`src/rtl/sig_gen_sequencer.sv`:
```
// Step sequencer that plays a small table of waveform settings into the signal generator.
// Each entry carries sel/frequency/amplitude/duty plus a dwell time in prescaled ticks.
module sig_gen_sequencer #(
    parameter int unsigned STEPS    = 8,
    parameter int unsigned AW       = 3,
    parameter int unsigned TICK_DIV = 100000,
    parameter int unsigned DWELL_W  = 16
) (
    input  logic                  clk,
    input  logic                  rst,
    input  logic                  cfg_we,
    input  logic [AW-1:0]         cfg_addr,
    input  logic [34+DWELL_W-1:0] cfg_data,
    input  logic [AW-1:0]         last_step,
    input  logic                  loop_en,
    input  logic                  start,
    input  logic                  stop,
    output logic                  gen_on,
    output logic [1:0]            gen_sel,
    output logic [15:0]           gen_frequency,
    output logic [7:0]            gen_amplitude,
    output logic [7:0]            gen_duty_cycle,
    output logic [AW-1:0]         step_idx,
    output logic                  step_strobe,
    output logic                  busy,
    output logic                  done
);

    localparam int unsigned CW = 34 + DWELL_W;
    localparam int unsigned PW = $clog2(TICK_DIV);

    typedef enum logic [1:0] {
        StIdle,
        StFetch,
        StRun
    } state_e;

    state_e              state_q, state_d;
    logic [AW-1:0]       step_idx_q, step_idx_d;
    logic                gen_on_q, gen_on_d;
    logic [1:0]          gen_sel_q, gen_sel_d;
    logic [15:0]         gen_frequency_q, gen_frequency_d;
    logic [7:0]          gen_amplitude_q, gen_amplitude_d;
    logic [7:0]          gen_duty_cycle_q, gen_duty_cycle_d;
    logic                step_strobe_q, step_strobe_d;
    logic                busy_q, busy_d;
    logic                done_q, done_d;
    logic [DWELL_W-1:0]  dwell_q, dwell_d;
    logic [PW-1:0]       presc_q, presc_d;

    logic [CW-1:0]       table_q [STEPS];

    logic [CW-1:0]       entry;
    logic [1:0]          entry_sel;
    logic [15:0]         entry_frequency;
    logic [7:0]          entry_amplitude;
    logic [7:0]          entry_duty_cycle;
    logic [DWELL_W-1:0]  entry_dwell;
    logic                tick_wrap;
    logic                step_end;
    logic                final_step;

    // Table has no reset; contents survive rst so a run can be replayed.
    always_ff @(posedge clk) begin
        if (cfg_we) begin
            table_q[cfg_addr] <= cfg_data;
        end
    end

    // Combinational read sees the pre-write value when a write lands on the fetch edge.
    assign entry            = table_q[step_idx_q];
    assign entry_sel        = entry[CW-1 -: 2];
    assign entry_frequency  = entry[CW-3 -: 16];
    assign entry_amplitude  = entry[CW-19 -: 8];
    assign entry_duty_cycle = entry[CW-27 -: 8];
    assign entry_dwell      = entry[DWELL_W-1:0];

    assign tick_wrap  = (presc_q == PW'(TICK_DIV - 1));
    assign step_end   = tick_wrap && (dwell_q == DWELL_W'(1));
    // Running off the top of the table counts as the end of the sequence.
    assign final_step = (step_idx_q == last_step) || (step_idx_q == AW'(STEPS - 1));

    always_comb begin
        state_d          = state_q;
        step_idx_d       = step_idx_q;
        gen_on_d         = gen_on_q;
        gen_sel_d        = gen_sel_q;
        gen_frequency_d  = gen_frequency_q;
        gen_amplitude_d  = gen_amplitude_q;
        gen_duty_cycle_d = gen_duty_cycle_q;
        step_strobe_d    = 1'b0;
        done_d           = 1'b0;
        dwell_d          = dwell_q;
        presc_d          = presc_q;

        unique case (state_q)
            StIdle: begin
                gen_on_d = 1'b0;
                if (start && !stop) begin
                    step_idx_d = '0;
                    state_d    = StFetch;
                end
            end

            StFetch: begin
                if (stop) begin
                    gen_on_d = 1'b0;
                    state_d  = StIdle;
                end else begin
                    gen_on_d         = 1'b1;
                    gen_sel_d        = entry_sel;
                    gen_frequency_d  = entry_frequency;
                    gen_amplitude_d  = entry_amplitude;
                    gen_duty_cycle_d = entry_duty_cycle;
                    dwell_d          = (entry_dwell == '0) ? DWELL_W'(1) : entry_dwell;
                    presc_d          = '0;
                    step_strobe_d    = 1'b1;
                    state_d          = StRun;
                end
            end

            StRun: begin
                if (stop) begin
                    gen_on_d = 1'b0;
                    state_d  = StIdle;
                end else if (tick_wrap) begin
                    presc_d = '0;
                    dwell_d = dwell_q - DWELL_W'(1);
                    if (step_end) begin
                        if (!final_step) begin
                            step_idx_d = step_idx_q + AW'(1);
                            state_d    = StFetch;
                        end else if (loop_en) begin
                            step_idx_d = '0;
                            state_d    = StFetch;
                        end else begin
                            gen_on_d = 1'b0;
                            done_d   = 1'b1;
                            state_d  = StIdle;
                        end
                    end
                end else begin
                    presc_d = presc_q + PW'(1);
                end
            end

            default: begin
                gen_on_d = 1'b0;
                state_d  = StIdle;
            end
        endcase

        busy_d = (state_d != StIdle);
    end

    always_ff @(posedge clk) begin
        if (rst) begin
            state_q          <= StIdle;
            step_idx_q       <= '0;
            gen_on_q         <= 1'b0;
            gen_sel_q        <= '0;
            gen_frequency_q  <= '0;
            gen_amplitude_q  <= '0;
            gen_duty_cycle_q <= '0;
            step_strobe_q    <= 1'b0;
            busy_q           <= 1'b0;
            done_q           <= 1'b0;
            dwell_q          <= '0;
            presc_q          <= '0;
        end else begin
            state_q          <= state_d;
            step_idx_q       <= step_idx_d;
            gen_on_q         <= gen_on_d;
            gen_sel_q        <= gen_sel_d;
            gen_frequency_q  <= gen_frequency_d;
            gen_amplitude_q  <= gen_amplitude_d;
            gen_duty_cycle_q <= gen_duty_cycle_d;
            step_strobe_q    <= step_strobe_d;
            busy_q           <= busy_d;
            done_q           <= done_d;
            dwell_q          <= dwell_d;
            presc_q          <= presc_d;
        end
    end

    assign gen_on         = gen_on_q;
    assign gen_sel        = gen_sel_q;
    assign gen_frequency  = gen_frequency_q;
    assign gen_amplitude  = gen_amplitude_q;
    assign gen_duty_cycle = gen_duty_cycle_q;
    assign step_idx       = step_idx_q;
    assign step_strobe    = step_strobe_q;
    assign busy           = busy_q;
    assign done           = done_q;

endmodule

```
`config.mk`:
```
export PLATFORM = ihp-sg13g2
export DESIGN_NAME = sig_gen_sequencer
export DESIGN_NICKNAME = d
export VERILOG_FILES = /design/src/rtl/sig_gen_sequencer.sv
export SDC_FILE = /design/constraint.sdc
export NUM_CORES = 1
export LEC_CHECK = 0
export BUFFER_PORTS_ARGS = -buffer_cell sg13g2_buf_2
export CAP_MARGIN = 20
export CORE_MARGIN = 24
export CORE_UTILIZATION = 61
export CTS_BUF_LIST = sg13g2_buf_8 sg13g2_buf_16
export DETAILED_ROUTE_END_ITERATION = 10
export PLACE_DENSITY = 0.89
export SLEW_MARGIN = 20
export SYNTH_ARGS = -nofsm -noshare
export SYNTH_HDL_FRONTEND = slang
export SYNTH_SLANG_ARGS = --single-unit
```
`constraint.sdc`:
```
create_clock -name clk -period 1.95 [get_ports clk]
set_input_delay 0.2925 -clock clk [delete_from_list [all_inputs] [get_ports clk]]
set_output_delay 0.2925 -clock clk [all_outputs]
set_load 0.01 [all_outputs]
```
`ihp-sg13g2_excerpts/config.mk`:
```
# From ihp-sg13g2/config.mk (excerpt)
# A value set with ?= is a default, which the design's own settings replace.
export DONT_USE_CELLS += \
sg13g2_lgcp_1 \
sg13g2_sighold \
sg13g2_slgcp_1 \
sg13g2_dfrbp_2
export CORE_MARGIN ?= 17.5
export PLACE_DENSITY ?= 0.65
export MIN_ROUTING_LAYER    ?= Metal2
export MAX_ROUTING_LAYER    ?= Metal5
```
`ihp-sg13g2_excerpts/tech.lef`:
```
# From ihp-sg13g2/lef/sg13g2_tech.lef (excerpt)
LAYER Metal1
  TYPE ROUTING ;
  DIRECTION HORIZONTAL ;
  PITCH 0.42 ;
  WIDTH 0.16 ;
END Metal1
LAYER Metal2
  TYPE ROUTING ;
  DIRECTION VERTICAL ;
  PITCH 0.48 ;
  WIDTH 0.20 ;
END Metal2
LAYER Metal3
  TYPE ROUTING ;
  DIRECTION HORIZONTAL ;
  PITCH 0.42 ;
  WIDTH 0.20 ;
END Metal3
LAYER Metal4
  TYPE ROUTING ;
  DIRECTION VERTICAL ;
  PITCH 0.48 ;
  WIDTH 0.20 ;
END Metal4
LAYER Metal5
  TYPE ROUTING ;
  DIRECTION HORIZONTAL ;
  PITCH 0.42 ;
  WIDTH 0.20 ;
END Metal5
# From ihp-sg13g2/lef/sg13g2_stdcell.lef (excerpt)
SITE CoreSite
  CLASS CORE ;
  SIZE 0.48 BY 3.78 ;
END CoreSite
```
`ihp-sg13g2_excerpts/setRC.tcl`:
```
# From ihp-sg13g2/setRC.tcl (excerpt)
# Resistance in kohm and capacitance in pF, per um of wire. Final timing uses extracted values instead.
set_layer_rc -layer Metal2 -resistance 2.53519E-03 -capacitance 1.69121E-04
set_layer_rc -layer Metal3 -resistance 1.54329E-03 -capacitance 1.82832E-04
set_layer_rc -layer Metal4 -resistance 6.31424E-04 -capacitance 1.66454E-04
set_layer_rc -layer Metal5 -resistance 6.84051E-04 -capacitance 8.57431E-05
set_wire_rc -signal -resistance 2.07259E-03 -capacitance 1.73072E-04
set_wire_rc -clock -resistance 2.48603E-03 -capacitance 1.44812E-04
```
`ihp-sg13g2_excerpts/cells.lib`:
```
/* Excerpt of the cell library that the flow read, with its values unchanged. It holds, for a
   selection of cell families, the type with the most total area after synthesis (run 1). Some cells
   of the worst setup path after synthesis (run 1) are included. Some of that path's arcs have their
   delay table, with only the index points near the path's slews and loads. Where several tables fit
   an arc's edges, the slowest sets its delay; tables that set no delay on this path are left out.
   The other tables are samples, cut to their first index points. Other cells, attributes and tables
   are omitted. */
/* ihp-sg13g2/lib/sg13g2_stdcell_typ_1p20V_25C.lib */
library (sg13g2_stdcell_typ_1p20V_25C) {
  delay_model : table_lookup;
  capacitive_load_unit (1,pf);
  leakage_power_unit : "1pW";
  time_unit : "1ns";
  voltage_unit : "1V";
  input_threshold_pct_fall : 50;
  input_threshold_pct_rise : 50;
  nom_temperature : 25;
  nom_voltage : 1.2;
  output_threshold_pct_fall : 50;
  output_threshold_pct_rise : 50;
  slew_lower_threshold_pct_fall : 20;
  slew_lower_threshold_pct_rise : 20;
  slew_upper_threshold_pct_fall : 80;
  slew_upper_threshold_pct_rise : 80;
  operating_conditions (sg13g2_stdcell_typ_1p20V_25C) {
    process : 1;
    temperature : 25;
    voltage : 1.2;
  }
  power_lut_template (POWER_7x7ds1) {
    variable_1 : input_transition_time;
    variable_2 : total_output_net_capacitance;
  }
  lu_table_template (TIMING_DELAY_7x7ds1) {
    variable_1 : input_net_transition;
    variable_2 : total_output_net_capacitance;
  }
  power_lut_template (passive_POWER_7x1ds1) {
    variable_1 : input_transition_time;
  }
  cell (sg13g2_a221oi_1) {
    area : 14.5152;
    pin (Y) {
      direction : "output";
      function : "!((A1*A2)+(B1*B2)+C1)";
      max_capacitance : 0.3;
      timing () {
        related_pin : "A2";
        timing_sense : negative_unate;
        timing_type : combinational;
        when : "(A1 * B1 * !B2 * !C1)";
        cell_rise (TIMING_DELAY_7x7ds1) {
          index_1 ("0.0186, 0.0966");
          index_2 ("0.001, 0.0234");
          values ( \
            "0.118621, 0.318279", \
            "0.148888, 0.349803" \
          );
        }
      }
    }
    pin (A1) {
      direction : "input";
      capacitance : 0.00296655;
    }
    pin (A2) {
      direction : "input";
      capacitance : 0.00300247;
    }
    pin (B1) {
      direction : "input";
      capacitance : 0.00292453;
    }
    pin (B2) {
      direction : "input";
      capacitance : 0.00302059;
    }
    pin (C1) {
      direction : "input";
      capacitance : 0.0028559;
    }
  }
  cell (sg13g2_and4_2) {
    area : 16.3296;
    pin (X) {
      direction : "output";
      function : "(A*B*C*D)";
      max_capacitance : 0.6;
      timing () {
        related_pin : "D";
        timing_sense : positive_unate;
        timing_type : combinational;
        cell_rise (TIMING_DELAY_7x7ds1) {
          index_1 ("0.0186, 0.0966");
          index_2 ("0.001, 0.0468");
          values ( \
            "0.16799, 0.266941", \
            "0.1966, 0.295924" \
          );
        }
      }
    }
    pin (A) {
      direction : "input";
      capacitance : 0.00237367;
    }
    pin (B) {
      direction : "input";
      capacitance : 0.00249258;
    }
    pin (C) {
      direction : "input";
      capacitance : 0.00249039;
    }
    pin (D) {
      direction : "input";
      capacitance : 0.0024971;
    }
  }
  cell (sg13g2_buf_1) {
    area : 7.2576;
    cell_leakage_power : 110.317;
    pin (X) {
      direction : "output";
      function : "A";
      max_capacitance : 0.3;
    }
    pin (A) {
      direction : "input";
      capacitance : 0.00226339;
    }
  }
  cell (sg13g2_buf_8) {
    area : 23.5872;
    pin (X) {
      direction : "output";
      function : "A";
      max_capacitance : 2.4;
      timing () {
        related_pin : "A";
        timing_sense : positive_unate;
        timing_type : combinational;
        cell_rise (TIMING_DELAY_7x7ds1) {
          index_1 ("0.0186, 0.0966, 0.174");
          index_2 ("0.001, 0.1872, 0.312");
          values ( \
            "0.0558704, 0.128711, 0.172578", \
            "0.0936785, 0.167695, 0.211413", \
            "0.118276, 0.194256, 0.23788" \
          );
        }
      }
    }
    pin (A) {
      direction : "input";
      capacitance : 0.00856578;
    }
  }
  cell (sg13g2_dfrbpq_1) {
    area : 48.9888;
    cell_leakage_power : 510.516;
    pin (Q) {
      direction : "output";
      function : "IQ";
      max_capacitance : 0.3;
      timing () {
        related_pin : "CLK";
        timing_sense : non_unate;
        timing_type : rising_edge;
        cell_rise (TIMING_DELAY_7x7ds1) {
          index_1 ("0.0186, 0.0966");
          index_2 ("0.001, 0.0234");
          values ( \
            "0.156312, 0.221556", \
            "0.193883, 0.259702" \
          );
        }
      }
    }
    pin (CLK) {
      direction : "input";
      capacitance : 0.00276968;
      internal_power () {
        rise_power (passive_POWER_7x1ds1) {
          index_1 ("0.0186, 0.0966");
          values ( \
            "0.0110468, 0.0106605" \
          );
        }
      }
    }
    pin (D) {
      direction : "input";
      capacitance : 0.00141962;
    }
    pin (RESET_B) {
      direction : "input";
      capacitance : 0.00508666;
    }
    ff (IQ,IQN) {
      clear : "RESET_B'";
      clocked_on : "CLK";
      next_state : "D";
    }
  }
  cell (sg13g2_mux2_1) {
    area : 18.144;
    cell_leakage_power : 246.339;
    pin (X) {
      direction : "output";
      function : "(!S*A0)+(S*A1)";
      max_capacitance : 0.3;
      internal_power () {
        related_pin : "S";
        rise_power (POWER_7x7ds1) {
          index_1 ("0.0186, 0.0966");
          index_2 ("0.001, 0.0234, 0.039");
          values ( \
            "0.00907677, 0.00945737, 0.00948487", \
            "0.00898543, 0.00934673, 0.00940513" \
          );
        }
      }
    }
    pin (A0) {
      direction : "input";
      capacitance : 0.00278055;
    }
    pin (A1) {
      direction : "input";
      capacitance : 0.00288461;
    }
    pin (S) {
      direction : "input";
      capacitance : 0.00505031;
    }
  }
  cell (sg13g2_nand3_1) {
    area : 9.072;
    pin (Y) {
      direction : "output";
      function : "!(A*B*C)";
      max_capacitance : 0.3;
      timing () {
        related_pin : "C";
        timing_sense : negative_unate;
        timing_type : combinational;
        cell_fall (TIMING_DELAY_7x7ds1) {
          index_1 ("0.0186, 0.0966");
          index_2 ("0.001, 0.0234");
          values ( \
            "0.0571511, 0.192513", \
            "0.0828929, 0.223763" \
          );
        }
      }
    }
    pin (A) {
      direction : "input";
      capacitance : 0.00287977;
    }
    pin (B) {
      direction : "input";
      capacitance : 0.00300949;
    }
    pin (C) {
      direction : "input";
      capacitance : 0.00297917;
    }
  }
  cell (sg13g2_nor3_2) {
    area : 16.3296;
    pin (Y) {
      direction : "output";
      function : "!(A+B+C)";
      max_capacitance : 0.6;
      timing () {
        related_pin : "A";
        timing_sense : negative_unate;
        timing_type : combinational;
        cell_rise (TIMING_DELAY_7x7ds1) {
          index_1 ("0.0966, 0.174");
          index_2 ("0.001, 0.0468");
          values ( \
            "0.0948904, 0.301871", \
            "0.109775, 0.323608" \
          );
        }
      }
    }
    pin (A) {
      direction : "input";
      capacitance : 0.00575969;
    }
    pin (B) {
      direction : "input";
      capacitance : 0.0057518;
    }
    pin (C) {
      direction : "input";
      capacitance : 0.00557185;
    }
  }
}
```
Yosys cells after proc, flatten, opt, wreduce, memory -nomap -nowiden
Memory sizes are Yosys's and may differ from the RTL's. A register that Yosys moved wholly into a read port is not among the register bits.
Cells that the tools add are included.
- input port bits: 62
- memories: 1
- bits in writable memories: 400
- flip-flop bits (word level): 76
- memories (name ; depth ; bits a word ; read ports ; clocked after Yosys merged registers in ; write ports ; line ; source):
    table_q ; 8 ; 50 ; 1 ; 1 ; 1 ; 51 ; logic [CW-1:0] table_q [STEPS];
- reduce and logical (&&, ||, !) cells: 16
- add/sub/neg operators: 3
- multiplexer cells: 36
- equality and inequality tests: 16
- bitwise logic cells: 6
- operators with widths (kind ; number):
    two-way mux 16 bit ; 4
    two-way mux 17 bit ; 3
    case mux 17 bit (2 select lines) ; 1
    case mux 16 bit (2 select lines) ; 1
    two-way mux 3 bit ; 8
    adder 17 x 1 -> 17 bit, second input constant ; 1
    == test 17 bit, second input constant ; 1
    == test 16 x 1 -> 1 bit, second input constant ; 1
    logical NOT 16 bit ; 1
    subtractor 16 x 1 -> 16 bit, second input constant ; 1
    != test 3 bit, second input constant ; 5
    two-way mux 1 bit ; 11
    two-way mux 2 bit ; 5
    != test 2 bit, second input constant ; 5
    AND reduction 4 bit ; 2
    NOT 1 bit ; 6
    case mux 2 bit (3 select lines) ; 1
    case mux 3 bit (2 select lines) ; 1
    AND reduction 6 bit ; 1
    nonzero test 2 bit ; 3
    OR reduction 6 bit ; 1
    adder 3 x 1 -> 3 bit, second input constant ; 1
    == test 3 bit ; 1
    == test 3 bit, second input constant ; 1
    other kinds (10) ; 11

Depth between registers and ports, before layout
Gate-level depths: netlist (run 1).
- depth after elaboration: 9
- depth in mapped cells: 10
- mapped depth without buffers: 6

Least setup slack after synthesis (run 1)
OpenSTA, ideal clock, no wires.
- path type: reg-to-reg
- start: register presc_q[1]
- end: register presc_q[16]
- arrival time: 1.276 ns
- path slack: 0.536 ns
- library setup time: 0.138 ns
- period minus slack after synthesis: 1.414 ns
- buffers on the path: 3
- cell stages (with the launch flop): 10
- path through: dfrbpq_1 buf_16 nand3_1 nor3_2 buf_8 and4_2 buf_8 nand3_1 nand3b_1 a221oi_1
- word-level cells in the longest chain between the ends: 4
- ends and longest elaborated chain (item ; line ; source):
    start, declared ; 49 ; logic [PW-1:0] presc_q, presc_d;
    start signal, assigned ; 182 ; presc_q <= presc_d;
    adder 17 x 1 -> 17 bit or == test 17 bit (tied branches) ; 143, 78 ;
    two-way mux 17 bit * ; 126 ; end else if (tick_wrap) begin
    two-way mux 17 bit * ; 123 ; if (stop) begin
    case mux 17 bit (2 select lines) * ; 96 ; unique case (state_q)
Mark *: on every way between the ends. The rest lies on a longest branch, timed or not. The select of a mux whose other input is x is not followed.
A chain may end at the register's enable or synchronous reset.

Cells and area after synthesis (run 1), for the excerpt's cell types
- cells by type (library cell ; number ; total area (um^2)):
    dfrbpq_1 ; 479 ; 23465.6
    mux2_1 ; 438 ; 7947.1
    buf_1 ; 129 ; 936.2
    buf_8 ; 10 ; 235.9
    nand3_1 ; 23 ; 208.7
    a221oi_1 ; 8 ; 116.1
    nor3_2 ; 3 ; 49.0
    and4_2 ; 1 ; 16.3
    other types (31) ; 579 ; 8429.5
    total ; 1670 ; 41404.4

Slew, load and delay along the worst setup path after synthesis (run 1)
OpenSTA, ideal clock, no wires.
- path type: reg-to-reg
- clock arrival at the launching flip-flop: 0.0000 ns
- arc by arc (library cell ; arc ; edge in and out ; slew at the input (ns) ; load capacitance (pF) ; cell delay (ns) ; arrival at the output (ns)):
    dfrbpq_1 ; CLK -> Q ; rise -> rise ; 0.0000 ; 0.0173 ; 0.1948 ; 0.1948
    buf_16 ; A -> X ; rise -> rise ; 0.0798 ; 0.0146 ; 0.0883 ; 0.2831
    nand3_1 ; B -> Y ; rise -> fall ; 0.0206 ; 0.0171 ; 0.1513 ; 0.4344
    nor3_2 ; A -> Y ; fall -> rise ; 0.1621 ; 0.0087 ; 0.1433 ; 0.5776
    buf_8 ; A -> X ; rise -> rise ; 0.1044 ; 0.0210 ; 0.1042 ; 0.6818
    and4_2 ; D -> X ; rise -> rise ; 0.0280 ; 0.0087 ; 0.1881 ; 0.8699
    buf_8 ; A -> X ; rise -> rise ; 0.0531 ; 0.0127 ; 0.0772 ; 0.9471
    nand3_1 ; C -> Y ; rise -> fall ; 0.0216 ; 0.0050 ; 0.0827 ; 1.0298
    nand3b_1 ; A_N -> Y ; fall -> fall ; 0.0697 ; 0.0030 ; 0.1088 ; 1.1386
    a221oi_1 ; A2 -> Y ; fall -> rise ; 0.0577 ; 0.0014 ; 0.1375 ; 1.2761
- arrival time: 1.2761 ns
- data required time: 1.8116 ns
- path slack: 0.5356 ns

==> results of run 1 <==
[through the flow]
| stage | hold slack, ns | util (%) | cell area (µm²) | cells |
|---|---|---|---|---|
| floorplan | 0.276 | - | 44900 | 2148 |
| detailed placement | 0.299 | 67.6 | 45200 | 2227 |
| global route | 0.0908 | 73.1 | 48900 | 2309 |
| CTS | 0.0913 | 73.1 | 48900 | 2309 |
| global placement | 0.288 | 67.6 | 45200 | 2227 |
| finish | 0.127 | 73.1 | 48900 | 2309 |
[flip-flops by register name, summed over array words and instances (netlist names), named ones only]
signal          flops
table_q           400
step_strobe         1
gen_frequency      16
dwell_q            16
presc_q            17
gen_sel             2
gen_on              1
step_idx            3
gen_duty_cycle      8
busy                1
gen_amplitude       8
state_q             2
done                1
[worst max path at each step]
stage                     depth (start not counted)  slack, ns               end       start
final                                             7       0.18  gen_frequency[6]        flop
after floorplan                                   9       0.54       presc_q[16]  presc_q[1]
after detailed placement                          8       0.14        dwell_q[0]        flop
after CTS                                         8       0.11        dwell_q[0]        flop
after global placement                            8       0.19        dwell_q[0]        flop
after global routing                              7       0.05  gen_amplitude[3]  state_q[1]
[cell families after synthesis]
logic type                Yosys count
muxes                             537
DFF                               479
and+or+nand+nor                   325
AOI/OAI and AO/OA                 107
other                               1
buffers and inverters             209
xor gates and xnor gates           12
[metal layers]
metal,track usage [%],routed length [µm]
Metal5,0,0
Metal4,0.230,2570
Metal3,15.7,31900
Metal2,27.5,42000
[layout make-up]
cell class              count  area, µm²
tie cells                 479       3480
flip-flops and latches    479      23500
fillers                  2517      18000
multi-input cells         981      15900
inverters                  20        111
clock buffers              81       3650
repair buffers            268       2320
clock inverters             1       5.44
[report_power, final]
group / total, mW / switching, mW / internal [mW]
Sequential: 16.4 / 0.764 / 15.6
Clock: 8.96 / 2.96 / 6.00
Combinational: 2.35 / 0.894 / 1.45
Total: 27.7 / 4.62 / 23.0
[layout by cell type (no fill, tap or decap), drive strengths merged, types with 7 or more instances in the layout]
master,n
nor2,119
nor2b,8
nor3,58
mux4,99
inv,21
nor4,12
nand3b,14
and2,11
buf,349
o21ai,37
a21oi,50
dfrbpq,479
nand3,23
a221oi,8
mux2,438
nand2b,24
nand2,27
tiehi,479
a21o,7
or2,7
[repair_timing]
item	in CTS	in global routing
hold endpoints to repair	0	0
resized for setup	0	1
endpoints found under the setup margin	0	1
==> impl_metrics.py, run 1 <==
metrics = {
    "placement": {
        "place_worst_setup_slack_ns": 0.139,
        "hpwl_um": 55700,
        "gp_congestion": 0.493,
        "portBuffers": 102,
    },
    "floorplanning": {
        "die_x_um": 309,
        "die_area_mm2": 0.0952,
        "fp.coreArea_mm2": 0.0669,
        "initial_core_util_pct": 61.9,
        "die_h_um": 309,
        "io_pins": 103,
        "nWellTaps": 0,
        "placement_rows": 68,
    },
    "timing": {
        "post-route-min-period_ns": 1.77,
        "period_share_pct": 90.7,
        "maxSlewHeadroom_pct": 83.2,
        "rsz0062_at_grt": "no",
        "drv_fanout": 1,
        "worst_slew_pin_slew_ns": 0.421,
        "fin_tns_setup_ns": 0,
        "setup_viol": 0,
        "finalHoldViolations": 0,
        "slew_viol_final": 0,
        "fmax_mhz": 566,
        "skew_ns": 0.00890,
        "worst_slack_ns": 0.182,
    },
    "clock_network": {
        "cts_tree": "built",
        "cts_buffers": 77,
        "clk_pin_slew_worst_paths_ns": 0.03,
        "clock_sinks": 479,
        "insertion_delay_ns": 0.40,
        "clockBufferDepth": 3,
        "htree_levels": 4,
        "cts_setup_buffers": 0,
        "holdBufCountCts": 0,
        "cts_root_buffer": "buf_8",
    },
    "min_path": {
        "whs_endpoint": "dwell_q[13]",
        "min_path_type": "primary input to flop",
        "whs_path_depth": 2,
        "holdCritStartpoint": "rst",
    },
    "synth": {
        "yosysMostFrequentCell": "dfrbpq_1",
        "synth.area.top_cells": "dfrbpq_1 57%, mux2_1 19%, mux4_1 9.1%",
        "synth_area_leader_cell": "dfrbpq_1",
        "ys.warnings.count": 1,
        "synth-seq-area-share_pct": 56.7,
        "synth_comb_area_leader": "multiplexers",
        "synth.distinct_cells": 39,
        "synth.cell_area_mm2": 0.0414,
        "synth.avg_cell_area_um2": 24.8,
        "synth-simple-area-share_pct": 7.03,
        "synth_commonest_cells": "479 x dfrbpq_1, 438 x mux2_1, 129 x buf_1",
        "syn_inst": 1670,
        "synth_top_area_share_pct": 56.7,
        "synth_compound_area_share_pct": 2.55,
        "synthMuxAreaShare_pct": 28.3,
        "synth_seq_cells": 479,
        "synth_flop_cell": "dfrbpq_1",
        "synthXorXnorAreaFrac_pct": 0.421,
    },
    "pwr": {
        "irDropWorstVdd_mv": 7.47,
        "p_leak_nw": 1520,
        "power_mw": 27.7,
        "p_per_area_mw_per_mm2": 566,
    },
    "drt": {
        "drt_iter0_markers": 887,
        "drc_errors": 0,
        "firstDrtPassIters": 4,
        "vias_per_cell": 6.30,
        "ant_nets": 0,
        "vias": 14550,
        "wl_per_cell_um": 33.1,
        "drt-total-wl_um": 76500,
    },
    "grt": {
        "grt_max_degree": 17,
        "globalRouteTotalUtil_pct": 10.5,
        "grt_pass1_wl_um": 117000,
        "grt_pass1_vias": 15373,
        "antenna_found_initial": 0,
        "grt-ovfl-total": 0,
    },
    "critical_path": {
        "r2r_slack_ns": 0.18,
        "crit_family": "buffers and inverters",
        "path_cells": "buf_1 -> buf_1 -> buf_1 -> buf_1 -> mux2_1 -> nor2_1 -> nor3_1",
        "cpPeakStageDelay_ns": 0.30,
        "rr_endpoint": "gen_frequency[6]",
        "crit_path_start_kind": "flop",
        "crit_buf_inv": 4,
        "crit_type": "flop to flop",
        "worstPathArrival_ns": 2.04,
        "cp-end-kind": "flop",
        "required_ns": 2.22,
        "cp_common_cell": "buf_1",
        "crit_fanout": 8,
        "crit_slowest_cell": "dfrbpq_1",
        "reg2regPathDepth": 7,
    },
    "run_status": {
        "violations": "fanout limit",
        "status": "finished, violations left",
    },
    "final_layout": {
        "nNetsFinal": 2368,
        "drive_gt1_share_pct": 10.7,
        "syn_to_final_growth_pct": 18.1,
        "antenna_cells": 0,
    },
    "job": {
        "maxCapViolations": 0,
    },
}
No activity file was read; power rests on OpenSTA's default activity.
==> run 2, diff against run 1 <==
--- a/config.mk
+++ b/config.mk
@@ -7,11 +7,11 @@
 export LEC_CHECK = 0
 export BUFFER_PORTS_ARGS = -buffer_cell sg13g2_buf_2
 export CAP_MARGIN = 20
-export CORE_MARGIN = 24
-export CORE_UTILIZATION = 61
+export CORE_UTILIZATION = 65
 export CTS_BUF_LIST = sg13g2_buf_8 sg13g2_buf_16
 export DETAILED_ROUTE_END_ITERATION = 10
-export PLACE_DENSITY = 0.89
+export GPL_TIMING_DRIVEN = 0
+export PLACE_DENSITY = 0.93
 export SLEW_MARGIN = 20
 export SYNTH_ARGS = -nofsm -noshare
 export SYNTH_HDL_FRONTEND = slang
==> constraint.sdc (replaced) <==
create_clock -name clk -period 2.28 [get_ports clk]
set_input_delay 0.342 -clock clk [delete_from_list [all_inputs] [get_ports clk]]
set_output_delay 0.342 -clock clk [all_outputs]
set_load 0.01 [all_outputs]
==> impl_metrics.py, run 2 (synthesis results as in run 1) <==
metrics = {
    "pwr": {
        "p_per_area_mw_per_mm2": 479,
        "p_leak_nw": 1260,
        "irDropWorstVdd_mv": 4.20,
    },
    "critical_path": {
        "r2r_slack_ns": 0.10,
        "cp-end-kind": "flop",
        "rr_endpoint": "gen_frequency[14]",
        "required_ns": 2.54,
        "crit_path_start_kind": "flop",
        "worstPathArrival_ns": 2.44,
        "reg2regPathDepth": 12,
        "endpoint": "gen_frequency[14]",
        "crit_type": "flop to flop",
        "crit_fanout": 8,
    },
    "clock_network": {
        "cts_setup_buffers": 0,
        "holdBufCountCts": 0,
        "cts_root_buffer": "buf_8",
        "clk_pin_slew_worst_paths_ns": 0.02,
        "insertion_delay_ns": 0.40,
        "htree_levels": 4,
        "cts_tree": "built",
        "clockBufferDepth": 3,
        "cts_buffers": 77,
        "clock_sinks": 479,
    },
    "drt": {
        "drt_iter0_markers": 1305,
        "wl_per_cell_um": 37.7,
        "drt-total-wl_um": 89400,
        "vias_per_cell": 6.68,
        "wl_metal3_um": 35300,
        "drc_errors": 0,
        "wl_metal4_um": 6670,
        "ant_nets": 0,
        "vias": 15849,
        "wl_metal2_um": 47300,
        "firstDrtPassIters": 5,
    },
    "placement": {
        "hpwl_um": 62900,
        "place_worst_setup_slack_ns": -0.369,
        "dp.cells": 2289,
        "portBuffers": 47,
        "gp_congestion": 0.483,
    },
    "timing": {
        "setup_viol": 0,
        "fmax_mhz": 459,
        "worst_slew_pin_slew_ns": 0.498,
        "period_share_pct": 95.6,
        "drv_fanout": 1,
        "skew_ns": 0.0121,
        "finalHoldViolations": 0,
        "post-route-min-period_ns": 2.18,
        "slew_viol_final": 0,
        "worst_slack_ns": 0.101,
        "maxSlewHeadroom_pct": 80.1,
        "rsz0062_at_grt": "no",
    },
    "grt": {
        "grt_pass1_wl_um": 133000,
        "grt_max_degree": 17,
        "globalRouteTotalUtil_pct": 14.0,
        "grt_pass1_vias": 16398,
        "grt-ovfl-total": 0,
        "antenna_found_initial": 0,
    },
    "job": {
        "maxCapViolations": 0,
    },
    "final_layout": {
        "final_cell_count_no_fill": 2371,
        "antenna_cells": 0,
        "reg_top3": "table_q x400, presc_q x17",
        "largest_reg_flops": 400,
        "nNetsFinal": 2430,
        "mostFrequentLayoutCells": "479 x dfrbpq_1, 479 x tiehi, 438 x mux2_1, 201 x buf_1, 116 x nor2_1",
        "syn_to_final_growth_pct": 20.0,
        "top_register": "table_q",
        "drive_gt1_share_pct": 9.49,
        "post-route-util_pct": 79.1,
    },
    "run_status": {
        "violations": "fanout limit",
        "status": "finished, violations left",
    },
    "floorplanning": {
        "nWellTaps": 0,
        "placement_rows": 66,
        "die_x_um": 287,
        "initial_core_util_pct": 65.9,
        "fp.coreArea_mm2": 0.0629,
        "die_h_um": 287,
        "io_pins": 103,
        "die_area_mm2": 0.0826,
    },
    "min_path": {
        "min_path_type": "primary input to flop",
        "whs_path_depth": 3,
    },
}
## run 2: cell types whose count changed in the layout (fill, tap and decap cells not counted)
| cell | delta |
|---|---|
| buf_1 | +84 |
| buf_16 | +7 |
| buf_2 | -47 |
| buf_4 | +12 |
| buf_8 | +6 |
| dfrbpq_1 | +1 |
| dfrbpq_2 | -1 |
| nand2_1 | -1 |
| nand2_2 | +1 |
## run 2: final cells by class
class	instances	area, µm²
clock inverters	1	5.44
repair buffers	141	1170
clock buffers	81	3650
multi-input cells	981	15900
fillers	2043	13200
inverters	20	111
tie cells	479	3480
plain buffers	189	1960
flip-flops and latches	479	23500
## run 2: worst min-delay path by stage
stage,end,startpoint,slack [ns]
6_report,done,loop_en,0.22
2_1_floorplan,dwell_q[10],dwell_q[10],0.28
3_3_place_gp,dwell_q[10],dwell_q[10],0.29
4_1_cts,table_q[1][19],cfg_data[19],0.16
5_1_grt,table_q[1][19],cfg_data[19],0.18
3_5_place_dp,dwell_q[10],dwell_q[10],0.30
## run 2: power breakdown
group	switching [mW]	total, mW	internal [mW]
Clock	2.59	7.72	5.13
Sequential	0.655	14.0	13.3
Combinational	0.876	2.12	1.25
## run 2: repair_timing
item	4_1_cts	5_1_grt
gates resized for setup	15	12
endpoints found under the hold margin	0	0
setup endpoints to repair	39	27
## run 2: stage by stage
| step | hold WS (ns) | area [µm²] | setup TNS [ns] | power, mW |
|---|---|---|---|---|
| 6_report | 0.221 | 49700 | 0 | 23.8 |
| 3_3_place_gp | 0.294 | 45300 | 0 | 15.8 |
| 3_5_place_dp | 0.301 | 46000 | -8.62 | 16.0 |
| 4_1_cts | 0.163 | 49700 | 0 | 23.7 |
| 2_1_floorplan | 0.276 | 44900 | 0 | 15.4 |
| 5_1_grt | 0.178 | 49700 | 0 | 24.4 |
## run 2: worst max-delay path: stages (launching register included)
cell and delay (ns):
dfrbpq_1 0.17, buf_2 0.13, buf_4 0.13, buf_2 0.16, buf_4 0.15, buf_1 0.19
buf_2 0.16, buf_2 0.18, buf_2 0.18, buf_2 0.20, mux2_1 0.20, nor2_1 0.11
nor3_1 0.07
## run 2: per-layer routing
layer	track usage [%]	part of all wire, %
Metal2	36.6	53
Metal3	19.7	40
Metal4	1.80	7.5
Metal5	0	0.13
==> run 3, diff against run 2 <==
--- a/config.mk
+++ b/config.mk
@@ -5,6 +5,7 @@
 export SDC_FILE = /design/constraint.sdc
 export NUM_CORES = 1
 export LEC_CHECK = 0
+export ABC_AREA = 1
 export BUFFER_PORTS_ARGS = -buffer_cell sg13g2_buf_2
 export CAP_MARGIN = 20
 export CORE_UTILIZATION = 65
==> impl_metrics.py, run 3 <==
metrics = {
    "final_layout": {
        "top_register": "table_q",
        "reg_top3": "table_q x400, presc_q x17",
        "mostFrequentLayoutCells": "537 x nand2_1, 498 x o21ai_1, 479 x dfrbpq_1, 479 x tiehi, 277 x buf_1",
        "layout_commonest_cell": "nand2_1",
        "syn_to_final_growth_pct": 22.3,
        "largest_reg_flops": 400,
        "fin_area_mm2": 0.0515,
        "final_cell_count_no_fill": 3557,
        "drive_gt1_share_pct": 9.11,
        "antenna_cells": 0,
        "nNetsFinal": 3616,
        "post-route-util_pct": 81.3,
    },
    "clock_network": {
        "clk_pin_slew_worst_paths_ns": 0.03,
        "clock_sinks": 479,
        "insertion_delay_ns": 0.41,
        "cts_root_buffer": "buf_8",
        "holdBufCountCts": 0,
        "htree_levels": 4,
        "cts_tree": "built",
        "clockBufferDepth": 3,
        "cts_buffers": 77,
    },
    "synth": {
        "synth_area_leader_cell": "dfrbpq_1",
        "ys.warnings.count": 1,
        "synth.distinct_cells": 32,
        "synth.avg_cell_area_um2": 15.5,
        "synth_commonest_cells": "537 x nand2_1, 498 x o21ai_1, 479 x dfrbpq_1",
        "synth_flop_cell": "dfrbpq_1",
        "synth-seq-area-share_pct": 55.7,
        "synth.area.top_cells": "dfrbpq_1 56%, o21ai_1 11%, nand2_1 9.3%",
        "synth.cell_area_mm2": 0.0421,
        "synth_seq_cells": 479,
        "yosysMostFrequentCell": "nand2_1",
        "synth_top_area_share_pct": 55.7,
        "syn_inst": 2718,
    },
    "drt": {
        "wl_per_cell_um": 37.6,
        "firstDrtPassIters": 7,
        "drt_iter0_markers": 3624,
        "drc_errors": 0,
        "ant_nets": 0,
        "vias_per_cell": 7.12,
        "vias": 25339,
        "drt-total-wl_um": 134000,
    },
    "placement": {
        "placed_area_mm2": 0.0478,
        "dp.cells": 3475,
        "gp_congestion": 0.493,
        "portBuffers": 101,
        "hpwl_um": 85100,
    },
    "floorplanning": {
        "io_pins": 103,
        "die_h_um": 290,
        "nWellTaps": 0,
        "placement_rows": 66,
        "initial_core_util_pct": 66.5,
        "die_area_mm2": 0.0838,
        "die_x_um": 290,
        "fp.coreArea_mm2": 0.0633,
    },
    "critical_path": {
        "reg2regPathDepth": 15,
        "crit_fanout": 8,
        "endpoint": "gen_frequency[7]",
        "worstPathArrival_ns": 2.50,
        "crit_type": "flop to flop",
        "r2r_slack_ns": 0.06,
        "crit_path_start_kind": "flop",
        "rr_endpoint": "gen_frequency[7]",
        "cp-end-kind": "flop",
        "required_ns": 2.56,
    },
    "grt": {
        "grt_pass1_wl_um": 193000,
        "globalRouteTotalUtil_pct": 20.3,
        "antenna_found_initial": 0,
        "grt-ovfl-total": 0,
        "grt_pass1_vias": 23684,
        "grt_max_degree": 17,
    },
    "run_status": {
        "violations": "fanout limit",
        "status": "finished, violations left",
    },
    "timing": {
        "worst_slew_pin_slew_ns": 0.393,
        "drv_fanout": 1,
        "period_share_pct": 97.4,
        "fin_tns_setup_ns": 0,
        "slew_viol_final": 0,
        "fmax_mhz": 451,
        "skew_ns": 0.0222,
        "finalHoldViolations": 0,
        "rsz0062_at_grt": "no",
        "post-route-min-period_ns": 2.22,
        "maxSlewHeadroom_pct": 84.3,
        "setup_viol": 0,
    },
    "pwr": {
        "p_comb_share_pct": 9.4,
        "irDropWorstVdd_mv": 17.7,
        "power_frac_seq_pct": 57.4,
        "p_leak_nw": 1180,
        "p_sw_share_pct": 19.9,
        "p_int_mw": 19.0,
        "p_per_area_mw_per_mm2": 461,
        "p_switching_mw": 4.72,
        "pwr-share-clk_pct": 33.2,
    },
    "min_path": {
        "min_path_type": "primary input to flop",
    },
    "job": {
        "maxCapViolations": 0,
    },
}
## run 3: critical path, stage by stage (launching register included)
cell      delay, ns
dfrbpq_1       0.21
buf_4          0.10
inv_4          0.05
buf_8          0.08
buf_2          0.15
buf_8          0.12
buf_2          0.15
buf_2          0.13
buf_1          0.17
buf_2          0.17
buf_2          0.17
nand2b_1       0.10
nand3_1        0.07
nand3_1        0.17
nand3_1        0.18
o21ai_1        0.08
## run 3: cells by family after synthesis
family                    count (synthesis)  synth area share, %
AOI/OAI and AO/OA                       646                 14.0
xor gates and xnor gates                  5                0.172
buffers and inverters                   447                 7.88
DFF                                     479                 55.7
other                                     1               0.0172
and+or+nand+nor                        1140                 22.2
## run 3: what timing repair did
action | CTS | global route
resized for setup | 11 | 10
endpoints found under the hold margin | 0 | 0
pin swaps | 0 | 1
gates cloned | 0 | 0
endpoints found under the setup margin | 33 | 26
setup buffers | 0 | 0
## run 3: power groups by stage
stage	sequential (mW)	combinational, mW	clock [mW]
3_3_place_gp	13.5	1.71	0
6_report	13.6	2.22	7.88
2_1_floorplan	13.4	1.38	0
4_1_cts	13.6	2.06	7.75
5_1_grt	13.7	2.38	8.09
3_5_place_dp	13.6	1.90	0
## run 3: metal layers
metal	vias to the layer above	global-route usage, %	wire, µm
Metal5	-	0.367	1920
Metal4	259	10.2	30500
Metal3	3206	26.4	48000
Metal2	11467	47.8	53200
Metal1	10407	-	-
## run 3: area by class of cell
| type | count | area, µm² |
|---|---|---|
| buffer | 193 | 1890 |
| clock buffer | 81 | 3650 |
| clock inverter | 1 | 5.44 |
| fill | 2087 | 11900 |
| inverter | 254 | 1430 |
| multi-input combinational | 1791 | 15300 |
| sequential | 479 | 23500 |
| tie | 479 | 3480 |
| timing repair buffer | 279 | 2260 |
## run 3: how the worst min path moves through the flow
stage | startpoint | to | slack, ns | depth (start not counted)
floorplan | table_q[0][10] | table_q[0][10] | 0.27 | 2
global route | cfg_data[9] | table_q[7][9] | 0.07 | 3
detailed placement | table_q[1][6] | table_q[1][6] | 0.28 | 2
global placement | table_q[6][19] | table_q[6][19] | 0.27 | 2
CTS | cfg_data[9] | table_q[7][9] | 0.07 | 3
finish | cfg_data[15] | table_q[7][15] | 0.11 | 3
## run 3: per-stage QoR
| step | hold WS [ns] | setup slack [ns] | power, mW |
|---|---|---|---|
| final | 0.108 | 0.0603 | 23.7 |
| after global routing | 0.0705 | 0.00353 | 24.1 |
| after CTS | 0.0705 | 0.0168 | 23.4 |
| after detailed placement | 0.279 | -0.353 | 15.5 |
| after global placement | 0.274 | 0.694 | 15.2 |
| after floorplan | 0.266 | 1.14 | 14.8 |
